This design was run with a modified .lib file in place of the original IHP SG13G2 PDK's. Gate delays, capacitances and power were changed (see the excerpt below), so these are not the results of the original IHP SG13G2. The PDK's .lef, .gds and wire RC files are unchanged.

[src/rtl/window_sorter_if.sv]
// Command/register-port bundle between the sort controller and window_sorter.
interface window_sorter_if #(
  parameter int WIDTH = 4,
  parameter int DEPTH = 8,
  parameter int MAXC  = 6
) ();
  localparam int AW = $clog2(DEPTH);
  localparam int CW = $clog2(MAXC + 1);

  logic             wr_en;
  logic [AW-1:0]    wr_addr;
  logic [WIDTH-1:0] wr_data;
  logic [AW-1:0]    rd_addr;
  logic [WIDTH-1:0] rd_data;
  logic             start;
  logic [AW-1:0]    src;
  logic [AW-1:0]    dst;
  logic [CW-1:0]    count;
  logic             desc;
  logic             busy;
  logic             done;
  logic             err;

  modport master (
    output wr_en, wr_addr, wr_data, rd_addr, start, src, dst, count, desc,
    input  rd_data, busy, done, err
  );

  modport slave (
    input  wr_en, wr_addr, wr_data, rd_addr, start, src, dst, count, desc,
    output rd_data, busy, done, err
  );
endinterface

[src/rtl/window_sorter.sv]
// Register-window sorter: copies a window of the register file into a private
// buffer, sorts it with an odd-even transposition network (one pass per
// cycle), and writes it back to a destination window.

// One compare-exchange lane of the transposition network.
module window_sorter_cmpx #(
  parameter int W = 4
) (
  input  logic [W-1:0] a,
  input  logic [W-1:0] b,
  input  logic         en,
  input  logic         desc,
  output logic         swap
);
  assign swap = en & (desc ? (a < b) : (a > b));
endmodule

module window_sorter #(
  parameter int WIDTH = 4,
  parameter int DEPTH = 8,
  parameter int MAXC  = 6
) (
  input  logic           clk,
  input  logic           rst_n,
  window_sorter_if.slave bus
);
  localparam int AW  = $clog2(DEPTH);
  localparam int CW  = $clog2(MAXC + 1);
  localparam int AW1 = AW + 1;
  // Range checks are done wide enough that neither operand nor sum wraps.
  localparam int SW  = ((AW > CW) ? AW : CW) + 1;
  localparam logic [SW-1:0]  DEPTH_S = SW'(DEPTH);
  localparam logic [SW-1:0]  MAXC_S  = SW'(MAXC);
  localparam logic [AW1-1:0] DEPTH_A = AW1'(DEPTH);

  typedef enum logic [2:0] {IDLE, LOAD, SORT, STORE, DONE} state_e;

  state_e                       state_q, state_d;
  logic [CW-1:0]                k_q, k_d;
  logic [AW-1:0]                src_q, dst_q;
  logic [CW-1:0]                cnt_q;
  logic                         desc_q, rej_q;
  logic [DEPTH-1:0][WIDTH-1:0]  rf;
  logic [MAXC-1:0][WIDTH-1:0]   sbuf, sbuf_nxt;
  logic [MAXC-2:0]              swap;
  logic [SW-1:0]                src_end, dst_end;
  logic                         reject, last;
  logic [AW-1:0]                rd_ptr, wr_ptr;

  assign src_end = SW'(bus.src) + SW'(bus.count);
  assign dst_end = SW'(bus.dst) + SW'(bus.count);
  assign reject  = (bus.count == '0) || (SW'(bus.count) > MAXC_S) ||
                   (src_end > DEPTH_S) || (dst_end > DEPTH_S);

  // k doubles as LOAD/STORE index and SORT pass number.
  assign last   = (k_q == cnt_q - CW'(1));
  assign rd_ptr = src_q + AW'(k_q);
  assign wr_ptr = dst_q + AW'(k_q);

  assign bus.rd_data = ({1'b0, bus.rd_addr} < DEPTH_A) ? rf[bus.rd_addr] : '0;
  assign bus.busy    = (state_q != IDLE);
  assign bus.done    = (state_q == DONE);
  assign bus.err     = (state_q == DONE) && rej_q;

  // One lane per adjacent pair; only lanes matching the pass parity and
  // lying fully inside the window may swap.
  for (genvar i = 0; i < MAXC - 1; i++) begin : g_lane
    localparam logic          PAR = 1'(i % 2);
    localparam logic [CW-1:0] HI  = CW'(i + 1);
    logic en;
    assign en = (state_q == SORT) && (k_q[0] == PAR) && (HI < cnt_q);
    window_sorter_cmpx #(.W(WIDTH)) u_cmpx (
      .a    (sbuf[i]),
      .b    (sbuf[i+1]),
      .en   (en),
      .desc (desc_q),
      .swap (swap[i])
    );
  end

  // Apply one transposition pass; active pairs in a pass are disjoint.
  always_comb begin
    sbuf_nxt = sbuf;
    for (int i = 0; i < MAXC - 1; i++) begin
      if (swap[i]) begin
        sbuf_nxt[i]   = sbuf[i+1];
        sbuf_nxt[i+1] = sbuf[i];
      end
    end
  end

  // State and step-counter register.
  always_ff @(posedge clk or negedge rst_n) begin
    if (!rst_n) begin
      state_q <= IDLE;
      k_q     <= '0;
    end else begin
      state_q <= state_d;
      k_q     <= k_d;
    end
  end

  // Next-state: each working phase lasts exactly count cycles.
  always_comb begin
    state_d = state_q;
    k_d     = k_q;
    unique case (state_q)
      IDLE: begin
        if (bus.start) begin
          k_d     = '0;
          state_d = reject ? DONE : LOAD;
        end
      end
      LOAD: begin
        if (last) begin
          k_d     = '0;
          state_d = SORT;
        end else begin
          k_d = k_q + CW'(1);
        end
      end
      SORT: begin
        if (last) begin
          k_d     = '0;
          state_d = STORE;
        end else begin
          k_d = k_q + CW'(1);
        end
      end
      STORE: begin
        if (last) begin
          k_d     = '0;
          state_d = DONE;
        end else begin
          k_d = k_q + CW'(1);
        end
      end
      DONE:    state_d = IDLE;
      default: state_d = IDLE;
    endcase
  end

  // Register file, buffer and latched command; external writes only in IDLE,
  // so a write sampled with start lands before LOAD reads it.
  always_ff @(posedge clk or negedge rst_n) begin
    if (!rst_n) begin
      rf     <= '0;
      sbuf   <= '0;
      src_q  <= '0;
      dst_q  <= '0;
      cnt_q  <= '0;
      desc_q <= 1'b0;
      rej_q  <= 1'b0;
    end else begin
      unique case (state_q)
        IDLE: begin
          if (bus.wr_en && ({1'b0, bus.wr_addr} < DEPTH_A))
            rf[bus.wr_addr] <= bus.wr_data;
          if (bus.start) begin
            src_q  <= bus.src;
            dst_q  <= bus.dst;
            cnt_q  <= bus.count;
            desc_q <= bus.desc;
            rej_q  <= reject;
          end
        end
        LOAD:    sbuf[k_q]  <= rf[rd_ptr];
        SORT:    sbuf       <= sbuf_nxt;
        STORE:   rf[wr_ptr] <= sbuf[k_q];
        default: ;
      endcase
    end
  end
endmodule
[src/flat_wrapper.sv]
// flat-port wrapper written by rule: the top's interface ports become plain ports
module window_sorter_flat 
#(
  parameter int WIDTH = 4,
  parameter int DEPTH = 8,
  parameter int MAXC  = 6
)
  (clk, rst_n, bus_wr_en, bus_wr_addr, bus_wr_data, bus_rd_addr, bus_start, bus_src, bus_dst, bus_count, bus_desc, bus_rd_data, bus_busy, bus_done, bus_err);
  window_sorter_if #(.WIDTH(WIDTH), .DEPTH(DEPTH), .MAXC(MAXC)) bus_i ();
  input  logic clk;
  input  logic rst_n;
  input wire logic [$bits(bus_i.wr_en)-1:0] bus_wr_en;
  input wire logic [$bits(bus_i.wr_addr)-1:0] bus_wr_addr;
  input wire logic [$bits(bus_i.wr_data)-1:0] bus_wr_data;
  input wire logic [$bits(bus_i.rd_addr)-1:0] bus_rd_addr;
  input wire logic [$bits(bus_i.start)-1:0] bus_start;
  input wire logic [$bits(bus_i.src)-1:0] bus_src;
  input wire logic [$bits(bus_i.dst)-1:0] bus_dst;
  input wire logic [$bits(bus_i.count)-1:0] bus_count;
  input wire logic [$bits(bus_i.desc)-1:0] bus_desc;
  output wire logic [$bits(bus_i.rd_data)-1:0] bus_rd_data;
  output wire logic [$bits(bus_i.busy)-1:0] bus_busy;
  output wire logic [$bits(bus_i.done)-1:0] bus_done;
  output wire logic [$bits(bus_i.err)-1:0] bus_err;
  assign bus_i.wr_en = bus_wr_en;
  assign bus_i.wr_addr = bus_wr_addr;
  assign bus_i.wr_data = bus_wr_data;
  assign bus_i.rd_addr = bus_rd_addr;
  assign bus_i.start = bus_start;
  assign bus_i.src = bus_src;
  assign bus_i.dst = bus_dst;
  assign bus_i.count = bus_count;
  assign bus_i.desc = bus_desc;
  assign bus_rd_data = bus_i.rd_data;
  assign bus_busy = bus_i.busy;
  assign bus_done = bus_i.done;
  assign bus_err = bus_i.err;
  window_sorter #(.WIDTH(WIDTH), .DEPTH(DEPTH), .MAXC(MAXC)) u_core (.clk(clk), .rst_n(rst_n), .bus(bus_i));
endmodule
[config.mk]
export PLATFORM = ihp-sg13g2
export DESIGN_NAME = window_sorter_flat
export DESIGN_NICKNAME = d
export VERILOG_FILES = /design/src/rtl/window_sorter_if.sv /design/src/rtl/window_sorter.sv /design/src/flat_wrapper.sv
export SDC_FILE = /design/constraint.sdc
export NUM_CORES = 1
export LEC_CHECK = 0
export ABC_AREA = 1
export BUFFER_PORTS_ARGS = -buffer_cell sg13g2_buf_2
export CORE_AREA = 30 30 159 162
export CTS_BUF_LIST = sg13g2_buf_8
export DETAILED_ROUTE_END_ITERATION = 16
export DIE_AREA = 0 0 189 192
export GPL_TIMING_DRIVEN = 0
export LIB_FILES = /design/modified/sg13g2_stdcell_typ_1p20V_25C.lib
export PLACE_DENSITY = 0.87
export SLEW_MARGIN = 20
export SYNTH_ARGS = -nofsm -noshare
export SYNTH_HDL_FRONTEND = slang
export SYNTH_SLANG_ARGS = --single-unit
export TNS_END_PERCENT = 30
[constraint.sdc]
create_clock -name clk -period 1.8 [get_ports clk]
set_clock_uncertainty 0.1 [all_clocks]
set_input_delay 0.09 -clock clk [delete_from_list [all_inputs] [get_ports clk]]
set_output_delay 0.09 -clock clk [all_outputs]
set_load 0.005 [all_outputs]
[ihp-sg13g2_excerpts/config.mk]
# Some lines of ihp-sg13g2/config.mk
# A value set with ?= is a default, which the design's own settings replace.
export DONT_USE_CELLS += \
sg13g2_lgcp_1 \
sg13g2_sighold \
sg13g2_slgcp_1 \
sg13g2_dfrbp_2
export CORE_MARGIN ?= 17.5
export PLACE_DENSITY ?= 0.65
export MIN_ROUTING_LAYER    ?= Metal2
export MAX_ROUTING_LAYER    ?= Metal5
[ihp-sg13g2_excerpts/tech.lef]
# Some lines of ihp-sg13g2/lef/sg13g2_tech.lef
LAYER Metal2
  TYPE ROUTING ;
  DIRECTION VERTICAL ;
  PITCH 0.48 ;
  WIDTH 0.20 ;
END Metal2
LAYER Metal3
  TYPE ROUTING ;
  DIRECTION HORIZONTAL ;
  PITCH 0.42 ;
  WIDTH 0.20 ;
END Metal3
LAYER Metal4
  TYPE ROUTING ;
  DIRECTION VERTICAL ;
  PITCH 0.48 ;
  WIDTH 0.20 ;
END Metal4
LAYER Metal5
  TYPE ROUTING ;
  DIRECTION HORIZONTAL ;
  PITCH 0.42 ;
  WIDTH 0.20 ;
END Metal5
# Some lines of ihp-sg13g2/lef/sg13g2_stdcell.lef
SITE CoreSite
  CLASS CORE ;
  SIZE 0.48 BY 3.78 ;
END CoreSite
[ihp-sg13g2_excerpts/setRC.tcl]
# Some lines of ihp-sg13g2/setRC.tcl
# Resistance in kohm and capacitance in pF, per um of wire. Final timing uses extracted values instead.
set_layer_rc -layer Metal2 -resistance 2.53519E-03 -capacitance 1.69121E-04
set_layer_rc -layer Metal3 -resistance 1.54329E-03 -capacitance 1.82832E-04
set_layer_rc -layer Metal4 -resistance 6.31424E-04 -capacitance 1.66454E-04
set_layer_rc -layer Metal5 -resistance 6.84051E-04 -capacitance 8.57431E-05
set_wire_rc -signal -resistance 2.07259E-03 -capacitance 1.73072E-04
set_wire_rc -clock -resistance 2.48603E-03 -capacitance 1.44812E-04
[ihp-sg13g2_excerpts/modified/cells.lib]
/* modified .lib: these are not the original PDK's values */
/* An excerpt, not the whole library; the values are the modified ones that the flow read. Cells:
   for some kinds of gate, the type with the most instances after synthesis (run 1). It also covers
   part of the worst setup path after synthesis (run 1). Delay tables are given for some arcs of
   that path, cut to the rows and columns near its slews and loads. Of an arc's conditions, only
   those that set its delay on the path are kept. The other tables are samples, cut to their first
   index points. Other cells, attributes and tables are omitted. */
/* /design/modified/sg13g2_stdcell_typ_1p20V_25C.lib (modified) */
library (sg13g2_stdcell_typ_1p20V_25C) {
  delay_model : table_lookup;
  capacitive_load_unit (1,pf);
  leakage_power_unit : "1pW";
  time_unit : "1ns";
  voltage_unit : "1V";
  input_threshold_pct_fall : 50;
  input_threshold_pct_rise : 50;
  nom_voltage : 1.2;
  output_threshold_pct_fall : 50;
  output_threshold_pct_rise : 50;
  slew_lower_threshold_pct_fall : 20;
  slew_lower_threshold_pct_rise : 20;
  slew_upper_threshold_pct_fall : 80;
  slew_upper_threshold_pct_rise : 80;
  power_lut_template (POWER_7x7ds1) {
    variable_1 : input_transition_time;
    variable_2 : total_output_net_capacitance;
  }
  lu_table_template (TIMING_DELAY_7x7ds1) {
    variable_1 : input_net_transition;
    variable_2 : total_output_net_capacitance;
  }
  power_lut_template (passive_POWER_7x1ds1) {
    variable_1 : input_transition_time;
  }
  cell (sg13g2_a21oi_1) {
    area : 9.072;
    cell_leakage_power : 54.949;
    pin (Y) {
      direction : "output";
      function : "!((A1*A2)+B1)";
    }
    pin (A1) {
      direction : "input";
      capacitance : 0.00259197;
    }
    pin (A2) {
      direction : "input";
      capacitance : 0.00262256;
    }
    pin (B1) {
      direction : "input";
      capacitance : 0.00247533;
    }
  }
  cell (sg13g2_a22oi_1) {
    area : 10.8486;
    pin (Y) {
      direction : "output";
      function : "!((A1*A2)+(B1*B2))";
      timing () {
        related_pin : "B2";
        timing_sense : negative_unate;
        timing_type : combinational;
        when : "(A1 * !A2)";
        cell_fall (TIMING_DELAY_7x7ds1) {
          index_1 ("0.0186, 0.0966");
          index_2 ("0.001, 0.0234");
          values ( \
            "0.0283742, 0.105377", \
            "0.0490772, 0.139744" \
          );
        }
      }
    }
    pin (A1) {
      direction : "input";
      capacitance : 0.0026691;
    }
    pin (A2) {
      direction : "input";
      capacitance : 0.00266229;
    }
    pin (B1) {
      direction : "input";
      capacitance : 0.00261257;
    }
    pin (B2) {
      direction : "input";
      capacitance : 0.00259324;
    }
  }
  cell (sg13g2_and2_1) {
    area : 9.072;
    cell_leakage_power : 74.3094;
    pin (X) {
      direction : "output";
      function : "(A*B)";
      timing () {
        related_pin : "A";
        timing_sense : positive_unate;
        timing_type : combinational;
        cell_rise (TIMING_DELAY_7x7ds1) {
          index_1 ("0.0186, 0.0966");
          index_2 ("0.001, 0.0234");
          values ( \
            "0.0948054, 0.193167", \
            "0.140837, 0.24059" \
          );
        }
      }
    }
    pin (A) {
      direction : "input";
      capacitance : 0.00279682;
    }
    pin (B) {
      direction : "input";
      capacitance : 0.00278973;
    }
  }
  cell (sg13g2_buf_1) {
    area : 7.2576;
    cell_leakage_power : 79.4282;
    pin (X) {
      direction : "output";
      function : "A";
    }
    pin (A) {
      direction : "input";
      capacitance : 0.00255763;
    }
  }
  cell (sg13g2_buf_4) {
    area : 14.5152;
    pin (X) {
      direction : "output";
      function : "A";
      timing () {
        related_pin : "A";
        timing_sense : positive_unate;
        timing_type : combinational;
        cell_fall (TIMING_DELAY_7x7ds1) {
          index_1 ("0.0186, 0.0966");
          index_2 ("0.001, 0.0936");
          values ( \
            "0.0549512, 0.111448", \
            "0.0878637, 0.145248" \
          );
        }
      }
    }
    pin (A) {
      direction : "input";
      capacitance : 0.00418343;
    }
  }
  cell (sg13g2_dfrbpq_1) {
    area : 48.9888;
    cell_leakage_power : 326.73;
    pin (Q) {
      direction : "output";
      function : "IQ";
      timing () {
        related_pin : "CLK";
        timing_sense : non_unate;
        timing_type : rising_edge;
        cell_rise (TIMING_DELAY_7x7ds1) {
          index_1 ("0.0186, 0.0966");
          index_2 ("0.001, 0.0234");
          values ( \
            "0.132865, 0.188323", \
            "0.164801, 0.220747" \
          );
        }
      }
    }
    pin (CLK) {
      direction : "input";
      capacitance : 0.00232653;
      internal_power () {
        rise_power (passive_POWER_7x1ds1) {
          index_1 ("0.0186, 0.0966, 0.174");
          values ( \
            "0.0114887, 0.0110869, 0.0111144" \
          );
        }
      }
    }
    pin (D) {
      direction : "input";
      capacitance : 0.00119248;
    }
    pin (RESET_B) {
      direction : "input";
      capacitance : 0.00427279;
    }
    ff (IQ,IQN) {
      clear : "RESET_B'";
      clocked_on : "CLK";
      next_state : "D";
    }
  }
  cell (sg13g2_inv_1) {
    area : 5.4432;
    cell_leakage_power : 58.593;
    pin (Y) {
      direction : "output";
      function : "!(A)";
    }
    pin (A) {
      direction : "input";
      capacitance : 0.0031542;
    }
  }
  cell (sg13g2_inv_4) {
    area : 10.8864;
    pin (Y) {
      direction : "output";
      function : "!(A)";
      timing () {
        related_pin : "A";
        timing_sense : negative_unate;
        timing_type : combinational;
        cell_fall (TIMING_DELAY_7x7ds1) {
          index_1 ("0.3294, 0.6408");
          index_2 ("0.001, 0.0936, 0.156");
          values ( \
            "0.0653098, 0.265216, 0.3407", \
            "0.0829113, 0.363346, 0.465609" \
          );
        }
      }
    }
    pin (A) {
      direction : "input";
      capacitance : 0.0123432;
    }
  }
  cell (sg13g2_mux2_1) {
    area : 18.144;
    cell_leakage_power : 204.461;
    pin (X) {
      direction : "output";
      function : "(!S*A0)+(S*A1)";
      timing () {
        related_pin : "A0";
        timing_sense : positive_unate;
        timing_type : combinational;
        cell_rise (TIMING_DELAY_7x7ds1) {
          index_1 ("0.0186, 0.0966");
          index_2 ("0.001, 0.0234");
          values ( \
            "0.101091, 0.191455", \
            "0.146533, 0.237323" \
          );
        }
      }
    }
    pin (A0) {
      direction : "input";
      capacitance : 0.00219663;
    }
    pin (A1) {
      direction : "input";
      capacitance : 0.00227884;
    }
    pin (S) {
      direction : "input";
      capacitance : 0.00398974;
    }
  }
  cell (sg13g2_nand2_1) {
    area : 7.2576;
    cell_leakage_power : 49.5598;
    pin (Y) {
      direction : "output";
      function : "!(A*B)";
      timing () {
        related_pin : "A";
        timing_sense : negative_unate;
        timing_type : combinational;
        cell_rise (TIMING_DELAY_7x7ds1) {
          index_1 ("0.0186, 0.0966, 0.174");
          index_2 ("0.001, 0.0234");
          values ( \
            "0.0299878, 0.114656", \
            "0.0576914, 0.170957", \
            "0.0715167, 0.215567" \
          );
        }
      }
    }
    pin (A) {
      direction : "input";
      capacitance : 0.0026262;
    }
    pin (B) {
      direction : "input";
      capacitance : 0.00271009;
    }
  }
  cell (sg13g2_nor2_1) {
    area : 7.2576;
    cell_leakage_power : 81.265;
    pin (Y) {
      direction : "output";
      function : "!(A+B)";
      internal_power () {
        related_pin : "B";
        rise_power (POWER_7x7ds1) {
          index_1 ("0.0186, 0.0966");
          index_2 ("0.001, 0.0234, 0.039");
          values ( \
            "0.00176056, 0.00208986, 0.00209184", \
            "0.00169482, 0.00189022, 0.00191822" \
          );
        }
      }
    }
    pin (A) {
      direction : "input";
      capacitance : 0.00325353;
    }
    pin (B) {
      direction : "input";
      capacitance : 0.00312339;
    }
  }
  cell (sg13g2_nor2_2) {
    area : 10.8864;
    pin (Y) {
      direction : "output";
      function : "!(A+B)";
      timing () {
        related_pin : "A";
        timing_sense : negative_unate;
        timing_type : combinational;
        cell_rise (TIMING_DELAY_7x7ds1) {
          index_1 ("0.0966, 0.174");
          index_2 ("0.001, 0.0234");
          values ( \
            "0.0533189, 0.116363", \
            "0.0634018, 0.136621" \
          );
        }
      }
    }
    pin (A) {
      direction : "input";
      capacitance : 0.00620955;
    }
    pin (B) {
      direction : "input";
      capacitance : 0.00599662;
    }
  }
  cell (sg13g2_o21ai_1) {
    area : 9.072;
    cell_leakage_power : 132.972;
    pin (Y) {
      direction : "output";
      function : "!((A1+A2)*B1)";
      timing () {
        related_pin : "B1";
        timing_sense : negative_unate;
        timing_type : combinational;
        when : "(!A1 * A2)";
        cell_fall (TIMING_DELAY_7x7ds1) {
          index_1 ("0.0186, 0.0966");
          index_2 ("0.001, 0.0234");
          values ( \
            "0.025342, 0.104099", \
            "0.0425945, 0.136871" \
          );
        }
      }
      internal_power () {
        related_pin : "B1";
        rise_power (POWER_7x7ds1) {
          index_1 ("0.0186, 0.0966, 0.174");
          index_2 ("0.001, 0.0234, 0.039");
          values ( \
            "0.00155353, 0.00202463, 0.00201764", \
            "0.00141284, 0.00180812, 0.00184387", \
            "0.00154886, 0.00167542, 0.0018005" \
          );
        }
      }
    }
    pin (A1) {
      direction : "input";
      capacitance : 0.00266352;
    }
    pin (A2) {
      direction : "input";
      capacitance : 0.00263907;
    }
    pin (B1) {
      direction : "input";
      capacitance : 0.00253561;
    }
  }
  cell (sg13g2_xnor2_1) {
    area : 14.5152;
    cell_leakage_power : 153.866;
    pin (Y) {
      direction : "output";
      function : "!(A^B)";
    }
    pin (A) {
      direction : "input";
      capacitance : 0.00505961;
    }
    pin (B) {
      direction : "input";
      capacitance : 0.00457948;
    }
  }
  cell (sg13g2_xor2_1) {
    area : 14.5152;
    pin (X) {
      direction : "output";
      function : "(A^B)";
      timing () {
        related_pin : "A";
        timing_sense : positive_unate;
        timing_type : combinational;
        when : "!B";
        cell_rise (TIMING_DELAY_7x7ds1) {
          index_1 ("0.0186, 0.0966");
          index_2 ("0.001, 0.0234, 0.039, 0.0648");
          values ( \
            "0.110627, 0.316686, 0.45598, 0.685369", \
            "0.167401, 0.372417, 0.512056, 0.741676" \
          );
        }
      }
    }
    pin (A) {
      direction : "input";
      capacitance : 0.00517074;
    }
    pin (B) {
      direction : "input";
      capacitance : 0.00462205;
    }
  }
}
# results with the modified .lib
## Cells and area after synthesis (run 1), for the excerpt's cell types

Instances and area:

| cell | count | total area (um2) |
|---|---|---|
| nor2_1 | 139 | 1,008.8 |
| o21ai_1 | 122 | 1,106.8 |
| a21oi_1 | 100 | 907.2 |
| inv_1 | 81 | 440.9 |
| dfrbpq_1 | 73 | 3,576.2 |
| nand2_1 | 70 | 508.0 |
| a22oi_1 | 51 | 553.3 |
| buf_1 | 13 | 94.3 |
| nor2_2 | 12 | 130.6 |
| mux2_1 | 6 | 108.9 |
| xnor2_1 | 6 | 87.1 |
| buf_4 | 3 | 43.5 |
| xor2_1 | 3 | 43.5 |
| inv_4 | 2 | 21.8 |
| and2_1 | 2 | 18.1 |
| other types (13) | 98 | 1,061.4 |
| all cells | 781 | 9,710.6 |

## Slew, load and delay along the worst setup path after synthesis (run 1)

No wires, ideal clock.

- Kind: register to register
- Launch clock arrival: 0.0000 ns

Arcs:

| cell | pins | edges | input transition (ns) | load capacitance (pF) | cell delay (ns) |
|---|---|---|---|---|---|
| dfrbpq_1 | CLK to Q | rise to rise | 0.0000 | 0.0098 | 0.1471 |
| buf_8 | A to X | rise to rise | 0.0434 | 0.0442 | 0.0747 |
| xor2_1 | A to X | rise to rise | 0.0319 | 0.0372 | 0.4495 |
| inv_4 | A to Y | rise to fall | 0.5094 | 0.0250 | 0.1394 |
| nor2_2 | A to Y | fall to rise | 0.1167 | 0.0132 | 0.0918 |
| a22oi_1 | B2 to Y | rise to fall | 0.0760 | 0.0040 | 0.0553 |
| buf_4 | A to X | fall to fall | 0.0559 | 0.0207 | 0.0828 |
| nand2_1 | A to Y | fall to rise | 0.0281 | 0.0026 | 0.0397 |
| o21ai_1 | B1 to Y | rise to fall | 0.0344 | 0.0012 | 0.0296 |

- Arrival: 1.1100 ns
- Required time: 1.5985 ns
- Setup slack: 0.4885 ns

# results with the modified .lib
==> results of run 1 <==
==> metrics by stage <==
| stage | cells | area (um2) | utilization, % |
|---|---|---|---|
| 2_1_floorplan | 781 | 9710 | - |
| 3_3_place_gp | 810 | 9980 | 60.3 |
| 3_5_place_dp | 839 | 10200 | 61.6 |
| 4_1_cts | 875 | 10800 | 65.5 |
| 5_1_grt | 880 | 10900 | 65.9 |
| 6_report | 880 | 10900 | 65.9 |
==> metal layers <==
| metal | vias to the layer above | global-route usage (%) | routed length, um |
|---|---|---|---|
| Metal1 | 2923 | - | - |
| Metal2 | 2748 | 21.5 | 10600 |
| Metal3 | 448 | 13.4 | 10200 |
| Metal4 | 14 | 0.703 | 2500 |
| Metal5 | - | 0.0479 | 99 |
==> final timing paths <==
| path | start | cells past startpoint | slack, ns | to |
|---|---|---|---|---|
| max in group asynchronous | rst_n | 4 | 1.01 | u_core.rf[18]$_DFFE_PN0P_ |
| worst min register to register | u_core.rf[18]$_DFFE_PN0P_ | 2 | 0.16 | u_core.rf[18]$_DFFE_PN0P_ |
| min in group asynchronous | rst_n | 2 | 0.12 | u_core.sbuf[23]$_DFFE_PN0P_ |
| worst min-delay path | bus_wr_data[0] | 3 | 0.02 | u_core.rf[16]$_DFFE_PN0P_ |
| worst max register to register | u_core.k_q[1]$_DFFE_PN0P_ | 15 | 0.14 | u_core.sbuf[17]$_DFFE_PN0P_ |
| worst max-delay path | u_core.k_q[1]$_DFFE_PN0P_ | 15 | 0.14 | u_core.sbuf[17]$_DFFE_PN0P_ |
==> final cells by class <==
type / count / area [um2] / area share (%)
Sequential cell: 73 / 3580 / 32.8
Clock inverter: 7 / 38.1 / 0.350
Multi-Input combinational cell: 592 / 5360 / 49.2
Clock buffer: 17 / 401 / 3.68
Inverter: 90 / 513 / 4.71
Buffer: 26 / 301 / 2.76
Timing Repair Buffer: 75 / 709 / 6.51
==> sequential cells by signal (all words and copies together) (netlist names) <==
register	count
u_core.src_q	3
u_core.rej_q	1
u_core.k_q	3
u_core.cnt_q	3
u_core.dst_q	3
u_core.desc_q	1
u_core.rf	32
u_core.state_q	3
u_core.sbuf	24
==> kinds of logic after synthesis <==
kind of cell / Yosys count / synth area share (%)
buffers and inverters: 116 / 8.39
DFF: 73 / 36.8
muxes: 6 / 1.12
and+or+nand+nor: 290 / 23.8
AOI/OAI and AO/OA: 287 / 28.5
xor gates and xnor gates: 9 / 1.35
==> cell usage after synthesis <==
library cell and instances:
inv_4 2, a22oi_1 51, a21oi_1 100, nor3_2 3, a21oi_2 8, xnor2_1 6
a221oi_1 6, xor2_1 3, o21ai_1 122, nand2b_1 2, buf_4 3, nand3_1 2
and2_1 2, nand3b_1 1, buf_2 5, nor2_1 139, nor3_1 32, buf_8 5
nor4_1 3, inv_2 7, nand2_2 3, nand2_1 70, mux2_1 6, buf_1 13
nor2b_1 21, nor2_2 12, inv_1 81, dfrbpq_1 73
==> critical path, delay by kind of cell, from the launching register on <==
family	cells	cell delay (ns)
simple gates	4	0.40
buf+inv	6	0.54
flops	1	0.15
compound gates	5	0.37
==> power groups by stage <==
stage	Clock [uW]	Sequential (uW)	Combinational (uW)
6_report	1140	3830	4390
4_1_cts	1140	3820	4160
2_1_floorplan	0	3660	2960
3_5_place_dp	0	3840	4080
3_3_place_gp	0	3810	3800
5_1_grt	1200	3890	4820
==> repair_timing <==
action,CTS,global route
hold buffers,11,0
resized for setup,3,8
pin swaps,1,2
hold endpoints to repair,12,0
cloned,0,0
endpoints found under the setup margin,8,56
setup buffers,1,5
==> qor.yml, run 1 <==
status:
  status: "complete, but fails checks"
  violations: "fanout limit"
clock_network:
  cts_htree_levels: 4
  clkLatencyLatePin_ns: 0.20
  cts_tree: "done"
  cts_sinks: 73
  numCtsBuffers: 17
  clockBufferDepth: 2
  root_buffer: "buf_8"
  clk_pin_slew_ns: 0.03
place:
  post-place-ws_ns: -0.0299
  gp_congestion: 0.530
  post-dp-hpwl_um: 18100
  port_buffers: 29
pwr:
  peakVddDrop_uv: 8210
  pwr-share-comb_pct: 46.9
  p_int_uw: 5460
  power_frac_clock_pct: 12.1
  p_sw_uw: 3900
  power.density_nw_per_um2: 859
  total_power_uw: 9360
  leakage_uw: 0.357
  seqPwrFrac_pct: 40.9
  p_sw_share_pct: 41.7
setup_path:
  cp-end-kind: "flip-flop"
  cp_common_cell: "buf_2"
  cp_max_fo: 8
  cp_slowest_cell: "dfrbpq_1"
  startpoint_type: "flip-flop"
  max_stage_delay_ns: 0.15
  path_class: "reg2reg"
  arrival_ns: 1.66
  cp_cell_sequence: "buf_8 > buf_2 > nor2_1 > inv_1 > a21oi_1 > nor2_1 > nor2_2 > buf_2 > buf_2 > a21oi_1 > o21ai_1 > buf_2 > nand2_2 > a22oi_1 > a21oi_1"
  critPathRequiredTime_ns: 1.80
cells_and_area:
  fin_nets: 899
  diodes: 0
  fillCellCount: 833
  area_growth_pct: 12.2
  final_cell_mix: "139 x nor2_1, 122 x o21ai_1, 95 x a21oi_1"
  drive_gt1_share_pct: 12.3
  final_common_cell: "nor2_1"
floorplanning:
  die_h_um: 192
  core_um2: 16500
  row_count: 34
  pin_count: 31
  dieArea_um2: 36300
  taps: 0
  die_w_um: 189
  floorplan.initialDensity_pct: 58.7
route:
  vias: 6133
  first_iter_violations: 524
  first_pass_iters: 5
  via_per_inst: 6.97
  drc: 0
  wl_um: 23400
  wire_per_inst_um: 26.6
  ant_nets: 0
run:
  cap_violations: 0
yosys:
  synth_top_cell_by_area: "dfrbpq_1"
  syn_avg_cell_area_um2: 12.4
  synth_area_leaders: "dfrbpq_1 37%, o21ai_1 11%, nor2_1 10%"
  synth_area_um2: 9710
  synth.top_cell.area_share_pct: 36.8
  synth.net_count: 805
  synthCells: 781
  ys_seq_area_share_pct: 36.8
  yosysWarningCount: 1
  synth_cell_type_count: 28
  ys_seq_elements: 73
sta:
  final-setup-viol-count: 0
  period_minus_slack_ns: 1.66
  worst_slew_pin_slew_ns: 0.386
  slew_headroom_pct: 84.6
  maxSlewViolCount: 0
  hold_ws_ns: 0.0187
  worst_slack_ns: 0.142
  tns_ns: 0
  drv_fanout: 1
  hold_viol_final: 0
  rsz0062_at_grt: "false"
  period_share_pct: 92.1
  fmax_mhz: 603
global_routing:
  grt_pass1_wl_um: 37000
  grt_pass1_vias: 5738
  grt_max_degree: 17
  grtUsageTotal_pct: 8.64
  gr-total-overflow: 0
  grt_antenna_before_repair: 0
hold_path:
  holdCritPathClass: "in2reg"
Power figures use the tool's default switching activity.
==> inputs of run 2 (changes only) <==
--- a/config.mk
+++ b/config.mk
@@ -14,6 +14,7 @@
 export GPL_TIMING_DRIVEN = 0
 export LIB_FILES = /design/modified/sg13g2_stdcell_typ_1p20V_25C.lib
 export PLACE_DENSITY = 0.87
+export SETUP_SLACK_MARGIN = 0.4
 export SLEW_MARGIN = 20
 export SYNTH_ARGS = -nofsm -noshare
 export SYNTH_HDL_FRONTEND = slang
# results with the modified .lib
==> qor.yml, run 2 (synthesized netlist as in run 1, its figures left out) <==
floorplanning:
  dieArea_um2: 36300
  pin_count: 31
  die_w_um: 189
  core_um2: 16500
  die_h_um: 192
  row_count: 34
  floorplan.initialDensity_pct: 58.7
  taps: 0
cells_and_area:
  diodes: 0
  instances_no_fill: 939
  final_common_cell: "o21ai_1"
  regMostFlops: "u_core.rf"
  area_growth_pct: 21.5
  fin_nets: 958
  final_cell_mix: "122 x o21ai_1, 120 x nor2_1, 85 x a21oi_1"
  drive_gt1_share_pct: 21.4
  largest_reg_flops: 32
  reg_top3: "u_core.rf x32, u_core.sbuf x24"
setup_path:
  startpoint_type: "flip-flop"
  path_class: "reg2reg"
  cp_max_fo: 7
  arrival_ns: 1.53
  cp-end-kind: "flip-flop"
  critPathRequiredTime_ns: 1.80
global_routing:
  grt_antenna_before_repair: 0
  gr-total-overflow: 0
  grt_max_degree: 17
  grt_pass1_wl_um: 39000
  grt_pass1_vias: 5967
  grtUsageTotal_pct: 9.16
run:
  cap_violations: 0
pwr:
  peakVddDrop_uv: 10300
  leakage_uw: 0.328
  power.density_nw_per_um2: 890
place:
  dp.cells: 839
  gp_congestion: 0.530
  post-dp-hpwl_um: 18100
  port_buffers: 29
sta:
  hold_ws_ns: 0.0237
  fmax_mhz: 651
  hold_viol_final: 0
  period_share_pct: 85.3
  rsz0062_at_grt: "true"
  final-setup-viol-count: 0
  worst_slew_pin_slew_ns: 0.267
  period_minus_slack_ns: 1.54
  slew_headroom_pct: 89.4
  maxSlewViolCount: 0
  drv_fanout: 1
clock_network:
  clockBufferDepth: 2
  cts_sinks: 73
  root_buffer: "buf_8"
  clk_pin_slew_ns: 0.03
  clkLatencyLatePin_ns: 0.21
  numCtsBuffers: 17
  cts_htree_levels: 4
  cts_tree: "done"
route:
  wl_um: 25800
  wl_metal2_um: 11600
  ant_nets: 0
  first_pass_iters: 4
  first_iter_violations: 582
  drc: 0
  metal3_length_um: 10800
  top_layer_used: "Metal5"
  vias: 6674
  wire_per_inst_um: 27.5
  routed-wl-metal4_um: 3410
  via_per_inst: 7.11
hold_path:
  holdCritPathClass: "in2reg"
status:
  status: "complete, but fails checks"
  violations: "fanout limit"
## run 2: changes by cell type in the layout (fill, tap and decap cells not counted), sizes merged
| cell | previous run | this run |
|---|---|---|
| buf | 107 | 166 |
## run 2: path summary, 6_finish.rpt
kind,startpoint,to,slack [ns],depth (start not counted)
setup / recovery,u_core.k_q[1]$_DFFE_PN0P_,u_core.sbuf[4]$_DFFE_PN0P_,0.26,18
hold / removal,bus_wr_data[0],u_core.rf[16]$_DFFE_PN0P_,0.02,3
setup reg to reg,u_core.k_q[1]$_DFFE_PN0P_,u_core.sbuf[4]$_DFFE_PN0P_,0.26,18
hold reg to reg,u_core.rf[18]$_DFFE_PN0P_,u_core.rf[18]$_DFFE_PN0P_,0.16,2
max in group asynchronous,rst_n,u_core.rf[18]$_DFFE_PN0P_,0.99,4
min in group asynchronous,rst_n,u_core.sbuf[23]$_DFFE_PN0P_,0.12,2
## run 2: final cells by class
type                            count  area (um2)
Buffer                             26         307
Clock buffer                       17         401
Clock inverter                      7        38.1
Fill cell                         728        4740
Inverter                           90         588
Multi-Input combinational cell    592        5570
Sequential cell                    73        3580
Timing Repair Buffer              134        1310
## run 2: where the power goes
group | internal, uW | switching (uW)
sequential | 3390 | 505
combinational | 1980 | 3490
clock | 677 | 467
## run 2: critical path, cell delays in order (launching register included)
cell,delay [ns]
dfrbpq_2,0.16
buf_8,0.06
buf_16,0.06
inv_8,0.03
nor2b_2,0.07
buf_1,0.08
a21oi_2,0.03
nor2_2,0.05
nor2_2,0.05
buf_2,0.08
buf_2,0.07
a21oi_1,0.07
o21ai_1,0.07
a21oi_2,0.11
buf_1,0.10
nor2_2,0.04
nor2_2,0.05
nor2_2,0.04
nor2_1,0.07
## run 2: repair_timing
| action | CTS | global route |
|---|---|---|
| pin swaps | 34 | 30 |
| resized for setup | 74 | 43 |
| setup buffers | 45 | 20 |
| hold buffers | 11 | 0 |
| setup endpoints to repair | 60 | 69 |
| hold endpoints to repair | 12 | 0 |
## run 2: stage by stage
stage	setup slack [ns]	TNS, ns	total power (uW)	instance area, um2	utilization, %
finish	0.264	0	10500	11800	71.4
global route	0.191	0	11000	11800	71.4
CTS	0.339	0	9830	11500	69.5
detailed placement	-0.0299	-0.0678	7920	10200	61.6
global placement	0.297	0	7610	9980	60.3
floorplan	0.489	0	6620	9710	-
## run 2: layer usage
layer,global-route usage [%],up-vias
Metal5,0,-
Metal4,0.962,9
Metal3,13.9,624
Metal2,23.0,3003
Metal1,-,3038
==> inputs of run 3 (changes only) <==
==> constraint.sdc (replaced) <==
create_clock -name clk -period 1.7 [get_ports clk]
set_clock_uncertainty 0.1 [all_clocks]
set_input_delay 0.085 -clock clk [delete_from_list [all_inputs] [get_ports clk]]
set_output_delay 0.085 -clock clk [all_outputs]
set_load 0.005 [all_outputs]
# results with the modified .lib
==> qor.yml, run 3 (synthesized netlist as in run 1, its figures left out) <==
floorplanning:
  taps: 0
  floorplan.initialDensity_pct: 58.7
  die_h_um: 192
  dieArea_um2: 36300
  row_count: 34
  pin_count: 31
  core_um2: 16500
  die_w_um: 189
cells_and_area:
  area_growth_pct: 24.2
  instances_no_fill: 951
  final_area_um2: 12100
  final_common_cell: "o21ai_1"
  reg_top3: "u_core.rf x32, u_core.sbuf x24"
  final_cell_mix: "122 x o21ai_1, 119 x nor2_1, 82 x a21oi_1"
  largest_reg_flops: 32
  diodes: 0
  fin_nets: 970
  regMostFlops: "u_core.rf"
  drive_gt1_share_pct: 24.4
clock_network:
  cts_htree_levels: 4
  cts_tree: "done"
  clockBufferDepth: 2
  clkLatencyLatePin_ns: 0.21
  numCtsBuffers: 17
  root_buffer: "buf_8"
  clk_pin_slew_ns: 0.03
  cts_sinks: 73
setup_path:
  cp-end-kind: "flip-flop"
  r2r_start: "u_core.k_q[1]$_DFFE_PN0P_"
  critPathRequiredTime_ns: 1.70
  path_class: "reg2reg"
  r2r_setup_slack_ns: 0.06
  cp-startpoint: "u_core.k_q[1]$_DFFE_PN0P_"
  cp_max_fo: 8
  startpoint_type: "flip-flop"
  arrival_ns: 1.63
global_routing:
  grt_pass1_wl_um: 41300
  grt_max_degree: 17
  grt_pass1_vias: 6177
  gr-total-overflow: 0
  grt_antenna_before_repair: 0
  grtUsageTotal_pct: 9.77
sta:
  rsz0062_at_grt: "true"
  slew_headroom_pct: 86.3
  maxSlewViolCount: 0
  drv_fanout: 1
  final-setup-viol-count: 0
  period_minus_slack_ns: 1.64
  hold_ws_ns: 0.0223
  hold_viol_final: 0
  fmax_mhz: 611
  worst_slew_pin_slew_ns: 0.343
  tns_ns: 0
  period_share_pct: 96.3
  worst_slack_ns: 0.0626
place:
  dp.cells: 839
  port_buffers: 29
  placed_area_um2: 10200
  post-place-ws_ns: -0.200
  gp_congestion: 0.564
  post-dp-hpwl_um: 18200
route:
  wire_per_inst_um: 29.4
  first_pass_iters: 5
  ant_nets: 0
  first_iter_violations: 902
  wl_um: 27900
  via_per_inst: 7.33
  vias: 6971
  drc: 0
hold_path:
  hp-start: "bus_dst[1]"
  holdCritPathClass: "in2reg"
run:
  cap_violations: 0
status:
  violations: "fanout limit"
  status: "complete, but fails checks"
pwr:
  power.density_nw_per_um2: 977
  peakVddDrop_uv: 8040
  leakage_uw: 0.323
-- run 3: path summary, 6_finish.rpt --
check,endpoint,cells past startpoint
worst min register to register,u_core.rf[22]$_DFFE_PN0P_,2
worst max register to register,u_core.rf[25]$_DFFE_PN0P_,12
worst min-delay path,u_core.dst_q[1]$_DFFE_PN0P_,2
min in group asynchronous,u_core.sbuf[19]$_DFFE_PN0P_,2
max in group asynchronous,u_core.rf[16]$_DFFE_PN0P_,4
worst max-delay path,u_core.rf[25]$_DFFE_PN0P_,12
-- run 3: per-stage QoR --
stage | utilization, % | power [uW]
2_1_floorplan | - | 7010
3_3_place_gp | 60.3 | 8060
3_5_place_dp | 61.6 | 8400
4_1_cts | 71.0 | 10900
5_1_grt | 72.9 | 12300
6_report | 72.9 | 11800
-- run 3: cell type report --
cell class | instances | area (um2)
timing repair buffer | 146 | 1490
sequential | 73 | 3590
buffer | 26 | 321
fill | 674 | 4470
multi-input combinational | 592 | 5640
inverter | 90 | 584
clock inverter | 7 | 38.1
clock buffer | 17 | 401
-- run 3: layer usage --
metal   wire length [um]  GRT usage (%)
Metal2             11900           24.8
Metal3             11300           14.5
Metal4              4560           1.11
Metal5               156              0
-- run 3: report_power, final --
group	total, uW	switching, uW	internal [uW]
clock	1210	491	716
sequential	4130	537	3590
combinational	6450	4030	2420
total	11800	5060	6720
-- run 3: timing repair --
action / CTS / global route
gates cloned: 0 / 0
setup endpoints to repair: 70 / 73
setup buffers: 59 / 18
hold buffers: 10 / 1
hold endpoints to repair: 13 / 1
pin swaps: 53 / 35
resized for setup: 100 / 43
-- run 3: critical path: stages (launching register included) --
cell and delay, ns:
dfrbpq_2 0.16, buf_8 0.07, buf_16 0.07, nor2_2 0.04, nand2b_1 0.13, xor2_1 0.26, buf_2 0.15, buf_2 0.08
nand2_2 0.08, nor2_2 0.09, a21oi_2 0.12, nand2_1 0.11, o21ai_1 0.07
